Note: the PDK is modified. The flow below ran on ASAP7 with modified .lib files, in which the cells' delays, pin capacitances and power were randomly rescaled. The results are therefore not those of the original ASAP7. The other PDK files (.lef, .gds, wire RC) are unchanged.

--- config.mk ---
export PLATFORM = asap7
export DESIGN_NAME = fsm_flow_ctrl
export DESIGN_NICKNAME = d
export VERILOG_FILES = /design/src/rtl/fsm_flow_ctrl.sv
export SDC_FILE = /design/constraint.sdc
export NUM_CORES = 1
export LEC_CHECK = 0
export BUFFER_PORTS_ARGS = -buffer_cell BUFx2_ASAP7_75t_R
export CAP_MARGIN = 20
export CORE_MARGIN = 1.2
export CORE_UTILIZATION = 35
export CORNER = WC
export CTS_CLUSTER_SIZE = 24
export DETAILED_ROUTE_END_ITERATION = 7
export GPL_TIMING_DRIVEN = 0
export PLACE_DENSITY = 0.6
export SYNTH_ARGS = -nofsm -noshare
export SYNTH_HDL_FRONTEND = slang
export SYNTH_SLANG_ARGS = --single-unit
export TNS_END_PERCENT = 10
export WC_NLDM_LIB_FILES = /design/modified/asap7sc7p5t_AO_RVT_SS_nldm_211120.lib /design/modified/asap7sc7p5t_INVBUF_RVT_SS_nldm_220122.lib /design/modified/asap7sc7p5t_OA_RVT_SS_nldm_211120.lib /design/modified/asap7sc7p5t_SIMPLE_RVT_SS_nldm_211120.lib /design/modified/asap7sc7p5t_SEQ_RVT_SS_nldm_220123.lib
--- constraint.sdc ---
# times in ps, capacitances in fF
create_clock -name clk -period 1170 [get_ports clk]
set_clock_uncertainty 5 [all_clocks]
set_input_delay 175.5 -clock clk [delete_from_list [all_inputs] [get_ports clk]]
set_output_delay 175.5 -clock clk [all_outputs]
set_load 5 [all_outputs]
--- src/rtl/fsm_flow_ctrl.sv ---
// Flow-control sequencer for the N-FIFO bank: RESET -> INIT -> IDLE <-> ACTIVE plus sticky ERROR.
// Latches thresholds in INIT and drives per-FIFO pause requests with hysteresis.
module fsm_flow_ctrl #(
  parameter int N_FIFO    = 8,
  parameter int CNT_W     = 4,
  parameter int IDLE_HOLD = 4
) (
  input  logic                    clk,
  input  logic                    reset,
  input  logic                    init,
  input  logic [CNT_W-1:0]        umbral_low,
  input  logic [CNT_W-1:0]        umbral_high,
  input  logic [N_FIFO*CNT_W-1:0] fifo_count,
  input  logic [N_FIFO-1:0]       fifo_empty,
  input  logic [N_FIFO-1:0]       fifo_err,
  output logic [2:0]              state,
  output logic [2:0]              nxt_state,
  output logic [CNT_W-1:0]        umbral_low_out,
  output logic [CNT_W-1:0]        umbral_high_out,
  output logic [N_FIFO-1:0]       pause,
  output logic [N_FIFO-1:0]       error_vec,
  output logic                    idle_out,
  output logic                    active_out,
  output logic                    error_out
);

  localparam int HOLD_W = (IDLE_HOLD > 1) ? $clog2(IDLE_HOLD) : 1;
  localparam logic [HOLD_W-1:0] HOLD_LAST = HOLD_W'(IDLE_HOLD - 1);
  localparam logic [HOLD_W-1:0] HOLD_ONE  = HOLD_W'(1);

  typedef enum logic [2:0] {
    ST_RESET  = 3'd0,
    ST_INIT   = 3'd1,
    ST_IDLE   = 3'd2,
    ST_ACTIVE = 3'd3,
    ST_ERROR  = 3'd4
  } state_t;

  state_t              state_q, state_d;
  logic [HOLD_W-1:0]   hold_q, hold_d;
  logic [CNT_W-1:0]    low_q, low_d;
  logic [CNT_W-1:0]    high_q, high_d;
  logic [N_FIFO-1:0]   pause_q, pause_d;
  logic [N_FIFO-1:0]   error_vec_q, error_vec_d;
  logic                idle_q, idle_d;
  logic                active_q, active_d;
  logic                error_q, error_d;

  logic [N_FIFO-1:0]   hyst_pause;
  logic                any_err;
  logic                all_empty;
  logic                thr_ok;

  assign any_err   = |fifo_err;
  assign all_empty = &fifo_empty;
  assign thr_ok    = (umbral_low < umbral_high);

  // State register and all datapath flops; reset dominates everything.
  always_ff @(posedge clk) begin
    if (!reset) begin
      state_q     <= ST_RESET;
      hold_q      <= '0;
      low_q       <= '0;
      high_q      <= '0;
      pause_q     <= '0;
      error_vec_q <= '0;
      idle_q      <= 1'b0;
      active_q    <= 1'b0;
      error_q     <= 1'b0;
    end else begin
      state_q     <= state_d;
      hold_q      <= hold_d;
      low_q       <= low_d;
      high_q      <= high_d;
      pause_q     <= pause_d;
      error_vec_q <= error_vec_d;
      idle_q      <= idle_d;
      active_q    <= active_d;
      error_q     <= error_d;
    end
  end

  // Next-state logic, including the ACTIVE all-empty hold counter.
  always_comb begin
    state_d = ST_RESET;
    hold_d  = '0;
    case (state_q)
      ST_RESET: state_d = ST_INIT;
      ST_INIT: begin
        if (!init) begin
          state_d = ST_INIT;
        end else if (thr_ok) begin
          state_d = ST_IDLE;
        end else begin
          state_d = ST_ERROR;
        end
      end
      ST_IDLE: begin
        if (any_err) begin
          state_d = ST_ERROR;
        end else if (all_empty) begin
          state_d = ST_IDLE;
        end else begin
          state_d = ST_ACTIVE;
        end
      end
      ST_ACTIVE: begin
        if (any_err) begin
          state_d = ST_ERROR;
        end else if (all_empty) begin
          // Counter holds the number of all-empty cycles already seen.
          if (hold_q == HOLD_LAST) begin
            state_d = ST_IDLE;
          end else begin
            state_d = ST_ACTIVE;
            hold_d  = hold_q + HOLD_ONE;
          end
        end else begin
          state_d = ST_ACTIVE;
        end
      end
      ST_ERROR: begin
        if (init) begin
          state_d = ST_INIT;
        end else begin
          state_d = ST_ERROR;
        end
      end
      default: state_d = ST_RESET;
    endcase
  end

  // Per-FIFO hysteresis: high threshold wins, then low threshold, else hold.
  always_comb begin
    hyst_pause = pause_q;
    for (int i = 0; i < N_FIFO; i++) begin
      if (fifo_count[i*CNT_W +: CNT_W] >= high_q) begin
        hyst_pause[i] = 1'b1;
      end else if (fifo_count[i*CNT_W +: CNT_W] <= low_q) begin
        hyst_pause[i] = 1'b0;
      end else begin
        hyst_pause[i] = pause_q[i];
      end
    end
  end

  // Output logic: thresholds, pause, error record and state decode flags.
  always_comb begin
    low_d       = low_q;
    high_d      = high_q;
    pause_d     = '0;
    error_vec_d = error_vec_q;

    // An invalid pair with init=1 must leave the previous thresholds untouched.
    if ((state_q == ST_INIT) && (!init || thr_ok)) begin
      low_d  = umbral_low;
      high_d = umbral_high;
    end else begin
      low_d  = low_q;
      high_d = high_q;
    end

    case (state_q)
      ST_IDLE, ST_ACTIVE: pause_d = hyst_pause;
      ST_ERROR:           pause_d = '1;
      default:            pause_d = '0;
    endcase

    if ((state_q == ST_ERROR) && init) begin
      error_vec_d = '0;
    end else if (state_q != ST_RESET) begin
      error_vec_d = error_vec_q | fifo_err;
    end else begin
      error_vec_d = error_vec_q;
    end

    idle_d   = (state_d == ST_IDLE);
    active_d = (state_d == ST_ACTIVE);
    error_d  = (state_d == ST_ERROR);
  end

  assign state           = state_q;
  assign nxt_state       = state_d;
  assign umbral_low_out  = low_q;
  assign umbral_high_out = high_q;
  assign pause           = pause_q;
  assign error_vec       = error_vec_q;
  assign idle_out        = idle_q;
  assign active_out      = active_q;
  assign error_out       = error_q;

endmodule

--- asap7_excerpts/config.mk ---
# Some lines of asap7/config.mk
# A value set with ?= is a default, which the design's own settings replace.
export DONT_USE_CELLS          = *x1p*_ASAP7* *xp*_ASAP7*
export DONT_USE_CELLS          += SDF* ICG*
export IO_PLACER_H             ?= M4
export IO_PLACER_V             ?= M5
export MIN_ROUTING_LAYER       ?= M2
export MIN_CLK_ROUTING_LAYER   ?= M4
export MAX_ROUTING_LAYER       ?= M7
--- asap7_excerpts/tech.lef ---
# Some lines of asap7/lef/asap7_tech_1x_201209.lef
LAYER M2
  TYPE ROUTING ;
  DIRECTION HORIZONTAL ;
  WIDTH 0.018 ;
  PITCH 0.045 0.036 ;
END M2
LAYER M3
  TYPE ROUTING ;
  DIRECTION VERTICAL ;
  PITCH 0.036 ;
  WIDTH 0.018 ;
END M3
LAYER M4
  TYPE ROUTING ;
  DIRECTION HORIZONTAL ;
  PITCH 0.048 ;
  WIDTH 0.024 ;
END M4
LAYER M5
  TYPE ROUTING ;
  DIRECTION VERTICAL ;
  PITCH 0.048 ;
  WIDTH 0.024 ;
END M5
LAYER M6
  TYPE ROUTING ;
  DIRECTION HORIZONTAL ;
  PITCH 0.064 ;
  WIDTH 0.032 ;
END M6
LAYER M7
  TYPE ROUTING ;
  DIRECTION VERTICAL ;
  PITCH 0.064 ;
  WIDTH 0.032 ;
  TYPE ROUTING ;
  DIRECTION VERTICAL ;
END M7
# Some lines of asap7/lef/asap7sc7p5t_28_R_1x_220121a.lef
SITE asap7sc7p5t
  CLASS CORE ;
  SIZE 0.054 BY 0.270 ;
END asap7sc7p5t
--- asap7_excerpts/setRC.tcl ---
# Some lines of asap7/setRC.tcl
# kohm/um and fF/um, for estimates until the routed wires are extracted.
set_layer_rc -layer M2 -resistance 4.62311E-02 -capacitance 1.84542E-01
set_layer_rc -layer M3 -resistance 3.63251E-02 -capacitance 1.53955E-01
set_layer_rc -layer M4 -resistance 2.03083E-02 -capacitance 1.89434E-01
set_layer_rc -layer M5 -resistance 1.93005E-02 -capacitance 1.71593E-01
set_layer_rc -layer M6 -resistance 1.18619E-02 -capacitance 1.76146E-01
set_layer_rc -layer M7 -resistance 1.25311E-02 -capacitance 1.47030E-01
set_wire_rc -signal -resistance 3.23151E-02 -capacitance 1.73323E-01
set_wire_rc -clock -resistance 5.13971E-02 -capacitance 1.44549E-01
--- asap7_excerpts/modified/cells.lib ---
/* Modified .lib (not the original ASAP7 values) */
/* Excerpt of the modified library that the flow read. It holds, for a selection of cell families,
   the type with the most instances after synthesis of the first run. It also covers part of the
   worst setup path after layout of the first run. Delay tables are given for some arcs of that
   path, cut to the rows and columns near its slews and loads. Of an arc's conditions, only those
   that set its delay on the path are kept. The other tables are samples, cut to their first index
   points. All files have the units and conditions of the first. Everything else is left out. */
/* /design/modified/asap7sc7p5t_AO_RVT_SS_nldm_211120.lib (modified) */
library (asap7sc7p5t_AO_RVT_SS_nldm_211120) {
  delay_model : table_lookup;
  capacitive_load_unit (1,ff);
  leakage_power_unit : "1pW";
  time_unit : "1ps";
  voltage_unit : "1V";
  input_threshold_pct_fall : 50;
  input_threshold_pct_rise : 50;
  nom_voltage : 0.63;
  output_threshold_pct_fall : 50;
  output_threshold_pct_rise : 50;
  slew_lower_threshold_pct_fall : 10;
  slew_lower_threshold_pct_rise : 10;
  slew_upper_threshold_pct_fall : 90;
  slew_upper_threshold_pct_rise : 90;
  lu_table_template (delay_template_7x7_x1) {
    variable_1 : input_net_transition;
    variable_2 : total_output_net_capacitance;
  }
  power_lut_template (power_template_7x7_x1) {
    variable_1 : input_transition_time;
    variable_2 : total_output_net_capacitance;
  }
  cell (AO221x1_ASAP7_75t_R) {
    area : 0.1458;
    leakage_power () {
      value : 590.007;
    }
    pin (Y) {
      direction : output;
      function : "(A1 * A2) + (B1 * B2) + (C)";
      max_capacitance : 46.08;
      internal_power () {
        related_pin : "C";
        when : "(!A1 * !A2 * !B1 * !B2)";
        rise_power (power_template_7x7_x1) {
          index_1 ("5, 10");
          index_2 ("0.72, 1.44, 2.88");
          values ( \
            "0.0771786, 0.0798416, 0.0822283", \
            "0.075953, 0.0786822, 0.0811587" \
          );
        }
      }
    }
    pin (A1) {
      direction : input;
      capacitance : 0.581416;
    }
    pin (A2) {
      direction : input;
      capacitance : 0.538208;
    }
    pin (B1) {
      direction : input;
      capacitance : 0.643262;
    }
    pin (B2) {
      direction : input;
      capacitance : 0.599911;
    }
    pin (C) {
      direction : input;
      capacitance : 0.5957;
    }
  }
  cell (AO33x2_ASAP7_75t_R) {
    area : 0.1458;
    pin (Y) {
      direction : output;
      function : "(A1 * A2 * A3) + (B1 * B2 * B3)";
      max_capacitance : 92.16;
      timing () {
        related_pin : "B1";
        timing_sense : positive_unate;
        timing_type : combinational;
        when : "(A1 * A2 * !A3 * B2 * B3)";
        cell_fall (delay_template_7x7_x1) {
          index_1 ("20, 40, 80");
          index_2 ("1.44, 2.88, 5.76");
          values ( \
            "64.5947, 71.3863, 82.1029", \
            "71.0645, 77.8938, 88.5844", \
            "84.0601, 90.857, 101.477" \
          );
        }
      }
    }
    pin (A1) {
      direction : input;
      capacitance : 0.60802;
    }
    pin (A2) {
      direction : input;
      capacitance : 0.525448;
    }
    pin (A3) {
      direction : input;
      capacitance : 0.570271;
    }
    pin (B1) {
      direction : input;
      capacitance : 0.651899;
    }
    pin (B2) {
      direction : input;
      capacitance : 0.575084;
    }
    pin (B3) {
      direction : input;
      capacitance : 0.602667;
    }
  }
}
/* /design/modified/asap7sc7p5t_INVBUF_RVT_SS_nldm_220122.lib (modified) */
library (asap7sc7p5t_INVBUF_RVT_SS_nldm_211120) {
  lu_table_template (delay_template_7x7_x1) {
    variable_1 : input_net_transition;
    variable_2 : total_output_net_capacitance;
  }
  cell (BUFx12f_ASAP7_75t_R) {
    area : 0.26244;
    pin (Y) {
      direction : output;
      function : "A";
      max_capacitance : 368.64;
      timing () {
        related_pin : "A";
        timing_sense : positive_unate;
        timing_type : combinational;
        cell_fall (delay_template_7x7_x1) {
          index_1 ("20, 40");
          index_2 ("5.76, 11.52, 23.04");
          values ( \
            "46.4949, 52.0642, 61.3499", \
            "57.4483, 63.1454, 72.4902" \
          );
        }
      }
    }
    pin (A) {
      direction : input;
      capacitance : 2.02348;
    }
  }
  cell (BUFx2_ASAP7_75t_R) {
    area : 0.0729;
    leakage_power () {
      value : 1169.26;
    }
    pin (Y) {
      direction : output;
      function : "A";
      max_capacitance : 92.16;
    }
    pin (A) {
      direction : input;
      capacitance : 0.471045;
    }
  }
  cell (INVx1_ASAP7_75t_R) {
    area : 0.04374;
    leakage_power () {
      value : 502.082;
    }
    pin (Y) {
      direction : output;
      function : "!A";
      max_capacitance : 46.08;
      timing () {
        related_pin : "A";
        timing_sense : negative_unate;
        timing_type : combinational;
        cell_rise (delay_template_7x7_x1) {
          index_1 ("5, 10");
          index_2 ("0.72, 1.44");
          values ( \
            "9.93603, 14.6233", \
            "11.7055, 16.4251" \
          );
        }
      }
    }
    pin (A) {
      direction : input;
      capacitance : 0.723457;
    }
  }
}
/* /design/modified/asap7sc7p5t_OA_RVT_SS_nldm_211120.lib (modified) */
library (asap7sc7p5t_OA_RVT_SS_nldm_211120) {
  lu_table_template (delay_template_7x7_x1) {
    variable_1 : input_net_transition;
    variable_2 : total_output_net_capacitance;
  }
  power_lut_template (power_template_7x7_x1) {
    variable_1 : input_transition_time;
    variable_2 : total_output_net_capacitance;
  }
  cell (OA211x2_ASAP7_75t_R) {
    area : 0.11664;
    leakage_power () {
      value : 1077.47;
    }
    pin (Y) {
      direction : output;
      function : "(A1 * B * C) + (A2 * B * C)";
      max_capacitance : 92.16;
      timing () {
        related_pin : "C";
        timing_sense : positive_unate;
        timing_type : combinational;
        when : "(A1 * A2 * B)";
        cell_fall (delay_template_7x7_x1) {
          index_1 ("20, 40, 80");
          index_2 ("1.44, 2.88");
          values ( \
            "67.4865, 74.5336", \
            "75.8, 82.8076", \
            "92.664, 99.5832" \
          );
        }
      }
      internal_power () {
        related_pin : "C";
        when : "(!A1 * A2 * B)";
        rise_power (power_template_7x7_x1) {
          index_1 ("5, 10");
          index_2 ("1.44, 2.88, 5.76");
          values ( \
            "0.168719, 0.17314, 0.179427", \
            "0.167925, 0.17236, 0.178705" \
          );
        }
      }
    }
    pin (A1) {
      direction : input;
      capacitance : 0.579223;
    }
    pin (A2) {
      direction : input;
      capacitance : 0.616196;
    }
    pin (B) {
      direction : input;
      capacitance : 0.467126;
    }
    pin (C) {
      direction : input;
      capacitance : 0.4802;
    }
  }
}
/* /design/modified/asap7sc7p5t_SIMPLE_RVT_SS_nldm_211120.lib (modified) */
library (asap7sc7p5t_SIMPLE_RVT_SS_nldm_211120) {
  lu_table_template (delay_template_7x7_x1) {
    variable_1 : input_net_transition;
    variable_2 : total_output_net_capacitance;
  }
  cell (AND5x1_ASAP7_75t_R) {
    area : 0.11664;
    leakage_power () {
      value : 709.665;
    }
    pin (Y) {
      direction : output;
      function : "(A * B * C * D * E)";
      max_capacitance : 368.64;
      timing () {
        related_pin : "A";
        timing_sense : positive_unate;
        timing_type : combinational;
        cell_rise (delay_template_7x7_x1) {
          index_1 ("5, 10");
          index_2 ("5.76, 11.52, 23.04");
          values ( \
            "96.0648, 139.135, 223.425", \
            "97.2103, 140.3, 224.542" \
          );
        }
      }
    }
    pin (A) {
      direction : input;
      capacitance : 0.625331;
    }
    pin (B) {
      direction : input;
      capacitance : 0.563012;
    }
    pin (C) {
      direction : input;
      capacitance : 0.561291;
    }
    pin (D) {
      direction : input;
      capacitance : 0.560916;
    }
    pin (E) {
      direction : input;
      capacitance : 0.610342;
    }
  }
  cell (MAJx2_ASAP7_75t_R) {
    area : 0.13122;
    leakage_power () {
      value : 1506.76;
    }
    pin (Y) {
      direction : output;
      function : "(A * B) + (A * C) + (B * C)";
      max_capacitance : 92.16;
      timing () {
        related_pin : "A";
        timing_sense : positive_unate;
        timing_type : combinational;
        cell_rise (delay_template_7x7_x1) {
          index_1 ("5, 10, 20");
          index_2 ("1.44, 2.88");
          values ( \
            "40.5888, 48.1274", \
            "42.5413, 50.0589", \
            "46.6336, 54.1347" \
          );
        }
      }
    }
    pin (A) {
      direction : input;
      capacitance : 0.60035;
    }
    pin (B) {
      direction : input;
      capacitance : 1.12993;
    }
    pin (C) {
      direction : input;
      capacitance : 0.953231;
    }
  }
  cell (NAND2x1_ASAP7_75t_R) {
    area : 0.08748;
    leakage_power () {
      value : 571.144;
    }
    pin (Y) {
      direction : output;
      function : "(!A) + (!B)";
      max_capacitance : 46.08;
      timing () {
        related_pin : "A";
        timing_sense : negative_unate;
        timing_type : combinational;
        cell_rise (delay_template_7x7_x1) {
          index_1 ("5, 10");
          index_2 ("0.72, 1.44");
          values ( \
            "17.8135, 23.4619", \
            "19.7702, 25.4671" \
          );
        }
      }
    }
    pin (A) {
      direction : input;
      capacitance : 0.91565;
    }
    pin (B) {
      direction : input;
      capacitance : 0.9152;
    }
  }
  cell (NOR2x1_ASAP7_75t_R) {
    area : 0.08748;
    leakage_power () {
      value : 1082.02;
    }
    pin (Y) {
      direction : output;
      function : "(!A * !B)";
      max_capacitance : 46.08;
      timing () {
        related_pin : "A";
        timing_sense : negative_unate;
        timing_type : combinational;
        cell_rise (delay_template_7x7_x1) {
          index_1 ("5, 10, 20");
          index_2 ("0.72, 1.44, 2.88");
          values ( \
            "23.5665, 31.4252, 46.971", \
            "26.3248, 34.2418, 49.8515", \
            "31.0997, 39.0758, 54.7805" \
          );
        }
      }
    }
    pin (A) {
      direction : input;
      capacitance : 1.13765;
    }
    pin (B) {
      direction : input;
      capacitance : 1.15634;
    }
  }
  cell (OR3x1_ASAP7_75t_R) {
    area : 0.08748;
    leakage_power () {
      value : 516.748;
    }
    pin (Y) {
      direction : output;
      function : "(A) + (B) + (C)";
      max_capacitance : 46.08;
      timing () {
        related_pin : "A";
        timing_sense : positive_unate;
        timing_type : combinational;
        cell_rise (delay_template_7x7_x1) {
          index_1 ("5, 10");
          index_2 ("0.72, 1.44");
          values ( \
            "26.3736, 33.0549", \
            "28.7645, 35.4788" \
          );
        }
      }
    }
    pin (A) {
      direction : input;
      capacitance : 0.609589;
    }
    pin (B) {
      direction : input;
      capacitance : 0.567102;
    }
    pin (C) {
      direction : input;
      capacitance : 0.567681;
    }
  }
  cell (XNOR2x1_ASAP7_75t_R) {
    area : 0.17496;
    leakage_power () {
      value : 1994.18;
    }
    pin (Y) {
      direction : output;
      function : "(A * B) + (!A * !B)";
      max_capacitance : 46.08;
      timing () {
        related_pin : "A";
        timing_sense : positive_unate;
        timing_type : combinational;
        when : "B";
        cell_fall (delay_template_7x7_x1) {
          index_1 ("40, 80");
          index_2 ("0.72, 1.44, 2.88");
          values ( \
            "49.4122, 54.1488, 62.8635", \
            "61.3102, 66.3525, 75.3031" \
          );
        }
      }
    }
    pin (A) {
      direction : input;
      capacitance : 1.56027;
    }
    pin (B) {
      direction : input;
      capacitance : 1.57015;
    }
  }
}
/* /design/modified/asap7sc7p5t_SEQ_RVT_SS_nldm_220123.lib (modified) */
library (asap7sc7p5t_SEQ_RVT_SS_nldm_220123) {
  lu_table_template (delay_template_7x7) {
    variable_1 : input_net_transition;
    variable_2 : total_output_net_capacitance;
  }
  power_lut_template (passive_power_template_7x1) {
    variable_1 : input_transition_time;
  }
  cell (DFFHQNx1_ASAP7_75t_R) {
    area : 0.2916;
    leakage_power () {
      value : 1290.78;
    }
    pin (QN) {
      direction : output;
      function : "IQN";
      max_capacitance : 46.08;
      timing () {
        related_pin : "CLK";
        timing_sense : non_unate;
        timing_type : rising_edge;
        cell_rise (delay_template_7x7) {
          index_1 ("5, 10, 20");
          index_2 ("0.72, 1.44");
          values ( \
            "66.1378, 73.4733", \
            "67.8725, 75.203", \
            "71.4055, 78.7313" \
          );
        }
      }
    }
    pin (CLK) {
      direction : input;
      capacitance : 0.428772;
      internal_power () {
        when : "(!D * !QN)";
        fall_power (passive_power_template_7x1) {
          index_1 ("5, 10");
          values ( \
            "0.464841, 0.462675" \
          );
        }
      }
    }
    pin (D) {
      direction : input;
      capacitance : 0.503737;
    }
    ff (IQN,IQNN) {
      clocked_on : "CLK";
      next_state : "!D";
    }
  }
}
(results with the modified .lib)
======== After elaboration in Yosys (flattened, before gate mapping) ========
Index checks and enable logic that the tools add are counted.
storage, ports and cells
  output and inout port bits .............. 33
  bits of input ports ..................... 59
  register bits ........................... 32
cells by class
  bitwise gates (word level) .............. 4
  muxes and demuxes ....................... 26
  reductions and logical operators ........ 11
  add/subtract/negate cells ............... 1
  equality and inequality tests ........... 16
  $lt $le $gt $ge ......................... 17
operators by type and width
  kind                                                 number
  >= comparator 4 bit                                  8
  less-or-equal comparator 4 bit                       8
  != test 3 bit, second input constant                 8
  2-to-1 mux 1 bit                                     18
  2-to-1 mux 3 bit                                     6
  case mux 8 bit (2 select lines)                      1
  case mux 3 bit (5 select lines)                      1
  equality test 3 x 2 -> 1 bit, second input constant  4
  OR reduction 12 bit                                  1
  bitwise OR 8 bit                                     1
  AND reduction 8 bit                                  1
  OR reduction 8 bit                                   1
  equality test 3 bit, second input constant           2
  less-than comparator 4 bit                           1
  OR reduction 2 bit                                   2
  equality test 3 x 1 -> 1 bit, second input constant  1
  zero test 3 bit                                      1
  inverter 1 bit                                       3
  nonzero test 3 bit                                   1
  adder 2 x 1 -> 2 bit, second input constant          1
  equality test 2 bit, second input constant           1
  logical AND 1 bit                                    2
  zero test 1 bit                                      1
  logical OR 1 bit                                     1

======== Longest topological paths before layout ========
Gate-level depths: netlist of the first run.
  depth after elaboration ................. 6
  gate-level depth with buffers ........... 6

======== Least setup slack after synthesis of the first run ========
No wires, ideal clock.
  path type ............................... input to output
  from .................................... input umbral_high[3]
  to ...................................... output nxt_state[2]
  path buffers ............................ 2
  setup slack ............................. 443.2 ps
  arrival time ............................ 546.3 ps
  stages .................................. 6
  path through ............................ XNOR2x1 OA211x2 AO33x2 BUFx12f AO222x2 BUFx2
between the ends
  word-level cells in the longest chain between the ends .. 4
RTL lines
  item                             line  source
  start: declaration               12    input logic [CNT_W-1:0] umbral_high,
  less-than comparator 4 bit       56    assign thr_ok = (umbral_low < umbral_high);
  2-to-1 mux 3 bit                 92    end else if (thr_ok) begin
  2-to-1 mux 3 bit                 90    if (!init) begin
  case mux 3 bit (5 select lines)  87    case (state_q)
  end: declaration                 17    output logic [2:0] nxt_state,
No other way between the ends.

======== Worst setup path in the final report of the first run ========
Ends and elaborated chain as after synthesis.

======== The excerpt's cells in the synthesized netlist of the first run ========
instances and area
  cell type                      number  total area (um2)
  INVx1                          35      1.531
  DFFHQNx1                       31      9.040
  OA211x2                        25      2.916
  BUFx2                          18      1.312
  NOR2x1                         16      1.400
  MAJx2                          13      1.706
  AO221x1                        12      1.750
  OR3x1                          10      0.875
  AND5x1                         7       0.816
  NAND2x1                        2       0.175
  BUFx12f                        1       0.262
  XNOR2x1                        1       0.175
  AO33x2                         1       0.146
  types not in the excerpt (27)  84      10.439
  all cells                      256     32.543

======== Slew, load and delay along the final worst setup path of the first run ========
Extracted parasitics: loads include the wires, and delays are computed at the effective capacitance, not at the whole load.
start of the path
  path type ............................... input to output
  arrival at the input port ............... 175.5 ps
arcs
  cell type  timing arc  transitions   wire delay to the input (ps)  input transition (ps)  fanout  output load (fF)  cell delay (ps)
  BUFx2      A -> Y      fall -> fall  0.0                           0.1                    4       4.72              57.0
  XNOR2x1    A -> Y      fall -> fall  0.4                           51.3                   2       1.24              56.3
  OA211x2    C -> Y      fall -> fall  0.1                           35.2                   1       0.74              70.4
  AO33x2     B1 -> Y     fall -> fall  0.1                           23.1                   1       2.14              68.8
  BUFx12f    A -> Y      fall -> fall  0.1                           29.7                   10      8.57              54.2
  AO222x2    B2 -> Y     fall -> fall  0.6                           25.6                   2       1.79              74.3
  BUFx2      A -> Y      fall -> fall  0.1                           29.2                   1       0.50              53.0
  BUFx2      A -> Y      fall -> fall  0.0                           17.0                   1       5.46              69.2
at the end point
  arrival time ............................ 681.1 ps
  required time ........................... 989.5 ps
  setup slack ............................. 308.4 ps

(results with the modified .lib)
==> reports/qor.yml, run 1 <==
finish:
  nets: 413
  final_cell_mix: "BUFx2, INVx1, DFFHQNx1"
  final_util_pct: 46.2
  fillers: 525
  syn_to_final_growth_pct: 28.3
  diodes: 0
  drive_above_1_share_pct: 57.6
  layout_commonest_cell: "BUFx2"
floorplan:
  core_area_um2: 90.3
  dieWidth_um: 12.0
  fp.dieH_um: 12.0
  die_area_um2: 145
  initial_core_util_pct: 36.0
  rows: 35
  io_pins: 92
worst_hold_path:
  hold_path_class: "reg2reg"
  min_path_cells: 3
drt:
  drtIter0Drc: 58
  totalWireLength_um: 834
  m4_length_um: 68
  vias: 2841
  drt-pass1-iter-count: 4
  routed_via_density: 6.70
  wl_m2_um: 333
  route.detailed.drc: 0
  ant_nets: 0
  avgRoutedWirePerCell_um: 1.97
  wl_m3_um: 372
worst_setup_path:
  cp_cell_sequence: "BUFx2 -> XNOR2x1 -> OA211x2 -> AO33x2 -> BUFx12f -> AO222x2 -> BUFx2 -> BUFx2"
  crit_fanout: 10
  ff2ff_path_depth: 6
  crit_path_max_incr_delay_ps: 74
  crit_path_frequent_cell: "BUFx2"
  cp-startpoint: "umbral_high[3]"
  startpoint_type: "primary input"
  timing.rr.end: "pause[0]"
  r2r-start: "umbral_high_out[1]"
  crit_end: "nxt_state[2]"
  cp.arrival_ps: 681
  slowest_stage: "AO222x2"
  path_class: "in2out"
  cp-end-kind: "primary output"
  reg2reg_setup_slack_ps: 628
  crit_required_ps: 990
sta:
  max_slew.worst_pin.slew_ps: 184
  drv_slew: 0
  fin_tns_setup_ps: 0
  relSlewSlack_pct: 42.4
  setup_viol: 0
  period_needed_ps: 862
  period_share_pct: 73.6
  hold_viol: 0
  rsz0062_at_grt: "no"
  setup_slack_ps: 308
  maxClockFrequency_mhz: 1160
pwr:
  ir_worst_vdd_mv: 0.488
  power.density_nw_per_um2: 1950
  p_total_uw: 81.3
  leakage_nw: 275
synthesis:
  seq_area_frac_synth_pct: 27.8
  synthesis.area_um2: 32.5
  syn_nets: 315
  netlist_instances: 256
  synth_adder_area_share_pct: 5.24
  synth_seq_cells: 31
  yosysUniqueCellTypes: 40
  avgSynthCellArea_um2: 0.127
  synth_simple_gate_area_share_pct: 17.7
  synth_comb_area_leader: "compound AO/OA/AOI/OAI gates"
  synth-xor-area-share_pct: 1.52
  ys_warn_count: 1
  synth_compound_area_share_pct: 37.1
place:
  dp_slack_ps: 307
  port_buffers: 91
  dpl.hpwl_um: 686
  gp_congestion: 0.545
clock_network:
  cts_buffer_depth: 2
  clk_pin_slew_worst_paths_ps: 69
  cts_resized: 0
  cts_inserted_buffers: 5
  insertion_delay_ps: 127
  cts_hold_buf: 0
  cts_tree: "built"
  postCtsSetupBuffers: 0
  cts.sinks: 31
  cts_root_buffer: "BUFx2"
  htreeDepth: 2
global_route:
  grt_max_degree: 11
  grt.total_usage_pct: 6.92
  grt_pass1_vias: 2747
  grt_pass1_wl_um: 1310
  overflow: 0
run:
  max_cap_viol_count: 0
outcome:
  outcome: "finished, final reports clean"
-- per-stage QoR --
step	cells	hold slack (ps)	instance area (um2)
2_1_floorplan	256	104	32.5
3_3_place_gp	417	102	41.2
3_5_place_dp	417	102	41.2
4_1_cts	424	95.6	41.8
5_1_grt	424	87.7	41.8
6_report	424	98.8	41.8
-- critical path: cells and delay by family --
kind / cells / cell delay [ps]
compound gates: 3 / 214
buf+inv: 4 / 233
xor+xnor: 1 / 56
-- how the worst min path moves through the flow --
| stage | start | end | slack (ps) |
|---|---|---|---|
| finish | error_vec[5] | error_vec[5] | 99 |
| CTS | fifo_err[7] | error_vec[7] | 96 |
| global placement | error_vec[5] | error_vec[5] | 102 |
| global route | fifo_err[7] | error_vec[7] | 88 |
| detailed placement | error_vec[5] | error_vec[5] | 102 |
| floorplan | hold_q[0] | hold_q[0] | 104 |
-- cell families after synthesis --
kind of cell | count (synthesis)
AO/OA/AOI/OAI | 91
XOR/XNOR | 3
adder cells (fa/ha/maj) | 13
buffers and inverters | 58
flip-flops | 31
AND/OR/NAND/NOR | 60
-- final cells by class --
cell class              count  area [um2]  area share (%)
multi-input cells         167        20.0            48.0
clock buffers               6       0.481            1.15
flip-flops and latches     31        9.04            21.6
inverters                  36        1.59            3.81
plain buffers              22        1.87            4.47
clock inverters             1      0.0583           0.140
repair buffers             91        6.63            15.9
well taps                  70        2.04            4.89
-- state kept, by name, indices dropped and copies added, names as in the netlist --
signal and flops:
error_vec 8, active_out 1, idle_out 1, umbral_low_out 4, state 3, umbral_high_out 4
hold_q 2, pause 8
-- power by group --
part | total [mW] | internal [mW] | switching [mW]
clock network | 0.0159 | 0.00791 | 0.00794
registers | 0.0288 | 0.0279 | 0.000836
logic | 0.0367 | 0.0188 | 0.0177
-- layer usage --
metal	global-route usage [%]	up-vias	part of all wire (%)
M1	-	1146	-
M2	14.4	1477	40
M3	13.1	162	45
M4	2.87	56	8.2
M5	3.48	0	7.2
M6	0	0	0
M7	0	-	0
-- Yosys cell counts (all sizes together) --
cell type / number / area [um2]
AO222: 3 / 0.525
OA22: 1 / 0.146
NOR3: 1 / 0.160
AND2: 7 / 0.671
AO21: 12 / 1.06
AO221: 12 / 1.75
OAI22: 7 / 1.02
AO22: 1 / 0.131
OR2: 9 / 0.787
AND4: 2 / 0.204
OR3: 10 / 0.875
XOR2: 1 / 0.160
BUF: 22 / 1.87
NAND2: 2 / 0.175
DFFHQN: 31 / 9.04
OA21: 6 / 0.612
AOI21: 8 / 0.933
AO33: 1 / 0.146
AND5: 7 / 0.816
OA211: 25 / 2.92
OA31: 6 / 1.31
OR4: 1 / 0.102
OA222: 6 / 1.05
OAI21: 1 / 0.117
INV: 36 / 1.59
XNOR2: 2 / 0.335
OR5: 1 / 0.117
AO211: 1 / 0.233
MAJ: 13 / 1.71
AND3: 2 / 0.175
AO32: 1 / 0.117
NOR2: 18 / 1.69
Power figures use the tool's default switching activity.
==> run 2: changes to the inputs <==
--- a/config.mk
+++ b/config.mk
@@ -5,6 +5,7 @@
 export SDC_FILE = /design/constraint.sdc
 export NUM_CORES = 1
 export LEC_CHECK = 0
+export ABC_AREA = 1
 export BUFFER_PORTS_ARGS = -buffer_cell BUFx2_ASAP7_75t_R
 export CAP_MARGIN = 20
 export CORE_MARGIN = 1.2
@@ -13,7 +14,7 @@
 export CTS_CLUSTER_SIZE = 24
 export DETAILED_ROUTE_END_ITERATION = 7
 export GPL_TIMING_DRIVEN = 0
-export PLACE_DENSITY = 0.6
+export PLACE_DENSITY = 0.58
 export SYNTH_ARGS = -nofsm -noshare
 export SYNTH_HDL_FRONTEND = slang
 export SYNTH_SLANG_ARGS = --single-unit
==> constraint.sdc (replaced) <==
# times in ps, capacitances in fF
create_clock -name clk -period 880 [get_ports clk]
set_clock_uncertainty 5 [all_clocks]
set_input_delay 132 -clock clk [delete_from_list [all_inputs] [get_ports clk]]
set_output_delay 132 -clock clk [all_outputs]
set_load 5 [all_outputs]
(results with the modified .lib)
==> run 2 against run 1 <==
Net effect:
- design area up 26%
- synthesized area up 33%
- first-iteration DRC count down 34%
- routed wire length up 17%
- global-route usage down 0.29 points
- highest routed layer unchanged
- clock power up 130%
- synthesized cell count up 48%
==> reports/qor.yml, run 2 <==
sta:
  period_share_pct: 82.9
  period_needed_ps: 730
  rsz0062_at_grt: "no"  # unchanged
  maxClockFrequency_mhz: 1370
  fin_tns_setup_ps: 0  # unchanged
  relSlewSlack_pct: 54.7  # was 42.4%
  hold_viol: 0  # unchanged
  drv_slew: 0  # unchanged
  max_slew.worst_pin.slew_ps: 145  # was 184 ps
  setup_viol: 0  # unchanged
drt:
  route.detailed.drc: 0  # unchanged
  routed_via_density: 5.98  # was 6.70
  drtIter0Drc: 38  # was 58
  m4_length_um: 62  # was 68 um
  wl_m2_um: 395  # was 333 um
  ant_nets: 0  # unchanged
  totalWireLength_um: 978  # was 834 um
  avgRoutedWirePerCell_um: 1.78  # was 1.97 um
  vias: 3283  # was 2841
  wl_m3_um: 444  # was 372 um
  drt-pass1-iter-count: 2  # was 4
place:
  gp_congestion: 0.530  # was 0.545
  port_buffers: 83  # was 91
  place_area_um2: 51.7  # was 41.2 um2
  dp_cells: 541  # was 417
  dpl.hpwl_um: 795  # was 686 um
clock_network:
  insertion_delay_ps: 133  # was 127 ps
  cts_resized: 0  # unchanged
  cts_buffer_depth: 2  # unchanged
  cts_inserted_buffers: 5  # unchanged
  cts_root_buffer: "BUFx4"  # was BUFx2
  cts.sinks: 31  # unchanged
  htreeDepth: 2  # unchanged
  cts_tree: "built"  # unchanged
  cts_hold_buf: 0  # unchanged
  clk_pin_slew_worst_paths_ps: 52  # was 69 ps
  postCtsSetupBuffers: 0  # unchanged
worst_hold_path:
  hold_path_class: "in2reg"  # was reg2reg
synthesis:
  netlist_instances: 378  # was 256
  synth.most_common_cell: "NAND2x1"  # was INVx1
  yosysTopAreaCell: "DFFHQNx1"  # unchanged
  synthesis.area_um2: 43.3  # was 32.5 um2
  synth_seq_cells: 31  # unchanged
  yosysUniqueCellTypes: 35  # was 40
  avgSynthCellArea_um2: 0.114  # was 0.127 um2
  ys_warn_count: 1  # unchanged
  yosysTopAreaCellShare_pct: 20.9  # was 27.8%
  syn_nets: 437  # was 315
  seq_area_frac_synth_pct: 20.9  # was 27.8%
  synthTopCellsByCount: "NAND2x1, INVx1, AOI21x1"  # was INVx1, DFFHQNx1, OA211x2
  netlist_top_cells_area: "DFFHQNx1, AOI21x1, NAND2x1, INVx1, XOR2x2"  # was DFFHQNx1, OA211x2, AO221x1, MAJx2, INVx1
  synth_flop_cell: "DFFHQNx1"  # unchanged
  async_flop_share_pct: 0  # unchanged
floorplan:
  fp.dieH_um: 13.5  # was 12.0 um
  core_area_um2: 120  # was 90.3 um2
  die_area_um2: 183  # was 145 um2
  rows: 40  # was 35
  io_pins: 92  # unchanged
  initial_core_util_pct: 36.2  # was 36.0%
  dieWidth_um: 13.5  # was 12.0 um
pwr:
  p_sw_uw: 43.5  # was 26.5 uW
  ir_worst_vdd_mv: 0.919  # was 0.488 mV
  p_clk_share_pct: 27.3  # was 19.5%
  seqPwrFrac_pct: 29.0  # was 35.4%
  p_int_uw: 89.0  # was 54.6 uW
  power.density_nw_per_um2: 2530  # was 1950 nW/um2
  leakage_nw: 340  # was 275 nW
  p_comb_share_pct: 43.7  # was 45.1%
  switching_share_pct: 32.8  # was 32.5%
  p_total_uw: 133  # was 81.3 uW
finish:
  final_cell_mix: "BUFx2, NAND2x1, INVx1"  # was BUFx2, INVx1, DFFHQNx1
  nets: 527  # was 413
  syn_to_final_growth_pct: 21.6  # was 28.3%
  stdcell_count: 549  # was 424
  layout_commonest_cell: "BUFx2"  # unchanged
  drive_above_1_share_pct: 43.3  # was 57.6%
  postLayoutCellArea_um2: 52.6  # was 41.8 um2
  fillers: 663  # was 525
  diodes: 0  # unchanged
worst_setup_path:
  slowest_stage: "DFFHQNx1"  # was AO222x2
  crit_fanout: 6  # was 10
  startpoint_type: "flip-flop"  # was primary input
  path_class: "reg2out"  # was in2out
  crit_path_frequent_cell: "BUFx2"  # unchanged
  cp.arrival_ps: 593  # was 681 ps
  cp_cell_sequence: "INVx3 -> OR3x1 -> BUFx6f -> OA21x2 -> NAND2x1 -> BUFx2 -> BUFx2"  # was BUFx2 -> XNOR2x1 -> OA211x2 -> AO33x2 -> BUFx12f -> AO222x2 -> BUFx2 -> BUFx2
  cp-end-kind: "primary output"  # unchanged
  crit_path_max_incr_delay_ps: 103  # was 74 ps
  crit_required_ps: 743  # was 990 ps
global_route:
  grt_pass1_wl_um: 1540  # was 1310 um
  grt_max_degree: 11  # unchanged
  grt.total_usage_pct: 6.63  # was 6.92%
  overflow: 0  # unchanged
  grt_pass1_vias: 3313  # was 2747
outcome:
  outcome: "finished, final reports clean"  # unchanged
run:
  max_cap_viol_count: 0  # unchanged
-- run 2: layout make-up --
class	count	area (um2)	share of cell area (%)
Sequential cell	31	9.04	17.2
Multi-Input combinational cell	253	28.2	53.7
Tap cell	80	2.33	4.43
Inverter	68	3.18	6.04
Timing Repair Buffer	83	6.05	11.5
Buffer	26	2.83	5.38
Clock buffer	7	0.889	1.69
Clock inverter	1	0.0583	0.111
-- run 2: logic make-up after synthesis --
kind of cell               count (synthesis)  share of synthesized area (%)
DFF                                       31                           20.9
xor gates and xnor gates                  16                           5.96
and+or+nand+nor                          129                           29.2
AOI/OAI and AO/OA                         93                           25.5
adders and majority gates                 15                           4.55
buffers and inverters                     94                           13.9
-- run 2: path summary, 6_finish.rpt --
path,from,endpoint,depth (start not counted),slack [ps]
worst min-delay path,fifo_err[6],error_vec[6],3,54
worst min register to register,error_vec[0],error_vec[0],1,76
worst max register to register,umbral_low_out[2],pause[0],7,445
worst max-delay path,state[0],nxt_state[2],7,150
-- run 2: per-stage QoR --
step           hold slack, ps  utilization, %  setup WS [ps]
6_report                 54.1            44.0            150
2_1_floorplan            73.8               -            286
4_1_cts                  51.2            44.0            144
3_5_place_dp             76.4            43.2            196
3_3_place_gp             75.4            43.2            198
5_1_grt                  46.1            44.0            130
-- run 2: critical path, delay by kind of cell (launching register included) --
kind,cells,cell delay (ps)
AND/OR/NAND/NOR,2,93
AO/OA/AOI/OAI,1,54
flip-flops,1,103
buffers and inverters,4,209
-- run 2: routing by layer --
metal  vias up  part of all wire (%)  track usage (%)
M1        1361                     -                -
M2        1700                    40             14.6
M3         155                    45             12.6
M4          67                   6.3             2.10
M5           0                   7.7             3.26
M6           0                     0                0
M7           -                     0                0
-- run 2: power by group through the flow --
stage	clock network (mW)	logic (mW)	registers [mW]
CTS	0.0366	0.0585	0.0386
detailed placement	0	0.0584	0.0400
floorplan	0	0.0446	0.0399
global placement	0	0.0581	0.0400
global route	0.0376	0.0605	0.0387
finish	0.0363	0.0580	0.0385
==> run 3: changes to the inputs <==
--- a/config.mk
+++ b/config.mk
@@ -5,7 +5,7 @@
 export SDC_FILE = /design/constraint.sdc
 export NUM_CORES = 1
 export LEC_CHECK = 0
-export ABC_AREA = 1
+export ABC_AREA = 0
 export BUFFER_PORTS_ARGS = -buffer_cell BUFx2_ASAP7_75t_R
 export CAP_MARGIN = 20
 export CORE_MARGIN = 1.2
@@ -14,7 +14,7 @@
 export CTS_CLUSTER_SIZE = 24
 export DETAILED_ROUTE_END_ITERATION = 7
 export GPL_TIMING_DRIVEN = 0
-export PLACE_DENSITY = 0.58
+export PLACE_DENSITY = 0.63
 export SYNTH_ARGS = -nofsm -noshare
 export SYNTH_HDL_FRONTEND = slang
 export SYNTH_SLANG_ARGS = --single-unit
==> constraint.sdc (replaced) <==
# times in ps, capacitances in fF
create_clock -name clk -period 630 [get_ports clk]
set_clock_uncertainty 5 [all_clocks]
set_input_delay 94.5 -clock clk [delete_from_list [all_inputs] [get_ports clk]]
set_output_delay 94.5 -clock clk [all_outputs]
set_load 5 [all_outputs]
(results with the modified .lib)
==> run 3 against run 2 <==
Net effect:
- register-to-register slack lost 360 ps
- global-route usage grew 0.55 points
- cell count shrank 21%
- total power grew 24%
- clock power grew 16%
- combinational power grew 19%
- worst setup slack lost 150 ps
==> reports/qor.yml, run 3 (same netlist as run 1, synthesis figures left out) <==
clock_network:
  insertion_delay_ps: 133  # about the same
  cts.sinks: 31  # unchanged
  cts_inserted_buffers: 5  # unchanged
  htreeDepth: 2  # unchanged
  cts_tree: "built"  # unchanged
  clk_pin_slew_worst_paths_ps: 76  # was 52 ps
  cts_root_buffer: "BUFx2"  # was BUFx4
  cts_buffer_depth: 2  # unchanged
floorplan:
  io_pins: 92  # unchanged
  dieWidth_um: 12.0  # was 13.5 um
  core_area_um2: 90.3  # was 120 um2
  fp.dieH_um: 12.0  # was 13.5 um
  rows: 35  # was 40
  die_area_um2: 145  # was 183 um2
  initial_core_util_pct: 36.0  # was 36.2%
finish:
  final_cell_mix: "BUFx2, INVx1, DFFHQNx1"  # was BUFx2, NAND2x1, INVx1
  nets: 419  # was 527
  diodes: 0  # unchanged
  postLayoutCellArea_um2: 42.9  # was 52.6 um2
  drive_above_1_share_pct: 59.8  # was 43.3%
  fillers: 506  # was 663
  syn_to_final_growth_pct: 31.8  # was 21.6%
  layout_commonest_cell: "BUFx2"  # unchanged
worst_setup_path:
  path_class: "in2out"  # was reg2out
  cp-startpoint: "fifo_err[5]"  # was state[0]
  cp-end-kind: "primary output"  # unchanged
  cp.arrival_ps: 530  # was 593 ps
  timing.rr.end: "pause[0]"  # unchanged
  r2r-start: "umbral_high_out[1]"  # was umbral_low_out[2]
  crit_required_ps: 531  # was 743 ps
  startpoint_type: "primary input"  # was flip-flop
  reg2reg_setup_slack_ps: 90  # was 445 ps
  ff2ff_path_depth: 6  # was 7
  crit_fanout: 5  # was 6
worst_hold_path:
  min_to: "error_vec[3]"  # was error_vec[6]
  hold_path_class: "in2reg"  # unchanged
  hp-start: "fifo_err[3]"  # was fifo_err[6]
  min_path_cells: 3  # unchanged
drt:
  routed_via_density: 6.74  # was 5.98
  route.detailed.drc: 0  # unchanged
  wl_m2_um: 311  # was 395 um
  totalWireLength_um: 862  # was 978 um
  avgRoutedWirePerCell_um: 2.00  # was 1.78 um
  drtIter0Drc: 52  # was 38
  m4_length_um: 69  # was 62 um
  drt-pass1-iter-count: 4  # was 2
  vias: 2907  # was 3283
  wl_m3_um: 409  # was 444 um
  ant_nets: 0  # unchanged
sta:
  max_slew.worst_pin.slew_ps: 170  # was 145 ps
  maxClockFrequency_mhz: 1590
  setup_viol: 0  # unchanged
  period_share_pct: 100
  fin_hold_ws_ps: 12.6  # was 54.1 ps
  hold_viol: 0  # unchanged
  rsz0062_at_grt: "yes"  # was no
  fin_tns_setup_ps: 0  # unchanged
  relSlewSlack_pct: 46.9  # was 54.7%
  setup_slack_ps: 0.0722  # was 150 ps
  drv_slew: 0  # unchanged
  period_needed_ps: 630
pwr:
  p_comb_share_pct: 41.9  # was 43.7%
  switching_share_pct: 31.2  # was 32.8%
  p_total_uw: 165  # was 133 uW
  p_sw_uw: 51.4  # was 43.5 uW
  power.density_nw_per_um2: 3850  # was 2530 nW/um2
  ir_worst_vdd_mv: 1.48  # was 0.919 mV
  p_clk_share_pct: 25.5  # was 27.3%
  p_int_uw: 113  # was 89.0 uW
  seqPwrFrac_pct: 32.6  # was 29.0%
  leakage_nw: 295  # was 340 nW
outcome:
  outcome: "finished, final reports clean"  # unchanged
place:
  dpl.hpwl_um: 688  # was 795 um
  place_area_um2: 41.2  # was 51.7 um2
  port_buffers: 91  # was 83
  dp_slack_ps: -71.6  # was 196 ps
  gp_congestion: 0.535  # was 0.530
global_route:
  grt_pass1_wl_um: 1360  # was 1540 um
  grt_pass1_vias: 2848  # was 3313
  grt.total_usage_pct: 7.18  # was 6.63%
  grt_max_degree: 12  # was 11
  overflow: 0  # unchanged
run:
  max_cap_viol_count: 0  # unchanged
==> run 3: layout make-up <==
cell class	count	area, um2	area share (%)
multi-input cells	167	20.3	47.4
flip-flops and latches	31	9.04	21.1
repair buffers	103	7.84	18.3
well taps	70	2.04	4.76
inverters	36	1.60	3.74
plain buffers	16	1.24	2.89
clock buffers	7	0.744	1.73
clock inverters	1	0.0583	0.136
==> run 3: how the worst max path moves through the flow <==
stage | end | cells after the start
after floorplan | nxt_state[2] | 6
after global placement | nxt_state[2] | 8
after detailed placement | nxt_state[2] | 8
after CTS | nxt_state[1] | 6
after global routing | nxt_state[1] | 5
final | nxt_state[1] | 6
==> run 3: timing repair <==
item | 4_1_cts | 5_1_grt
hold buffers | 0 | 0
gates resized for setup | 13 | 3
setup buffers | 9 | 3
setup endpoints to repair | 4 | 5
pin swaps | 5 | 4
==> run 3: worst max-delay path, stage by stage <==
cell,delay (ps)
BUFx2,45
OR4x1,83
OR5x1,121
NOR2x2,64
OR2x2,70
BUFx6f,50
==> run 3: power groups by stage <==
stage | registers, mW | logic [mW] | clock network [mW]
2_1_floorplan | 0.0552 | 0.0476 | 0
3_3_place_gp | 0.0554 | 0.0677 | 0
3_5_place_dp | 0.0555 | 0.0680 | 0
4_1_cts | 0.0538 | 0.0695 | 0.0425
5_1_grt | 0.0541 | 0.0717 | 0.0439
6_report | 0.0538 | 0.0691 | 0.0421
==> run 3: routing by layer <==
| layer | GRT usage (%) | vias to the layer above | part of all wire [%] |
|---|---|---|---|
| M7 | 0 | - | 0 |
| M6 | 0 | 0 | 0 |
| M5 | 4.10 | 0 | 8.4 |
| M2 | 13.9 | 1525 | 36 |
| M3 | 14.6 | 162 | 47 |
| M1 | - | 1158 | - |
| M4 | 2.35 | 62 | 8.0 |
==> run 3: metrics by stage <==
stage | cells | util [%]
finish | 431 | 47.5
global route | 431 | 47.5
CTS | 430 | 47.3
detailed placement | 417 | 45.6
global placement | 417 | 45.6
floorplan | 256 | -
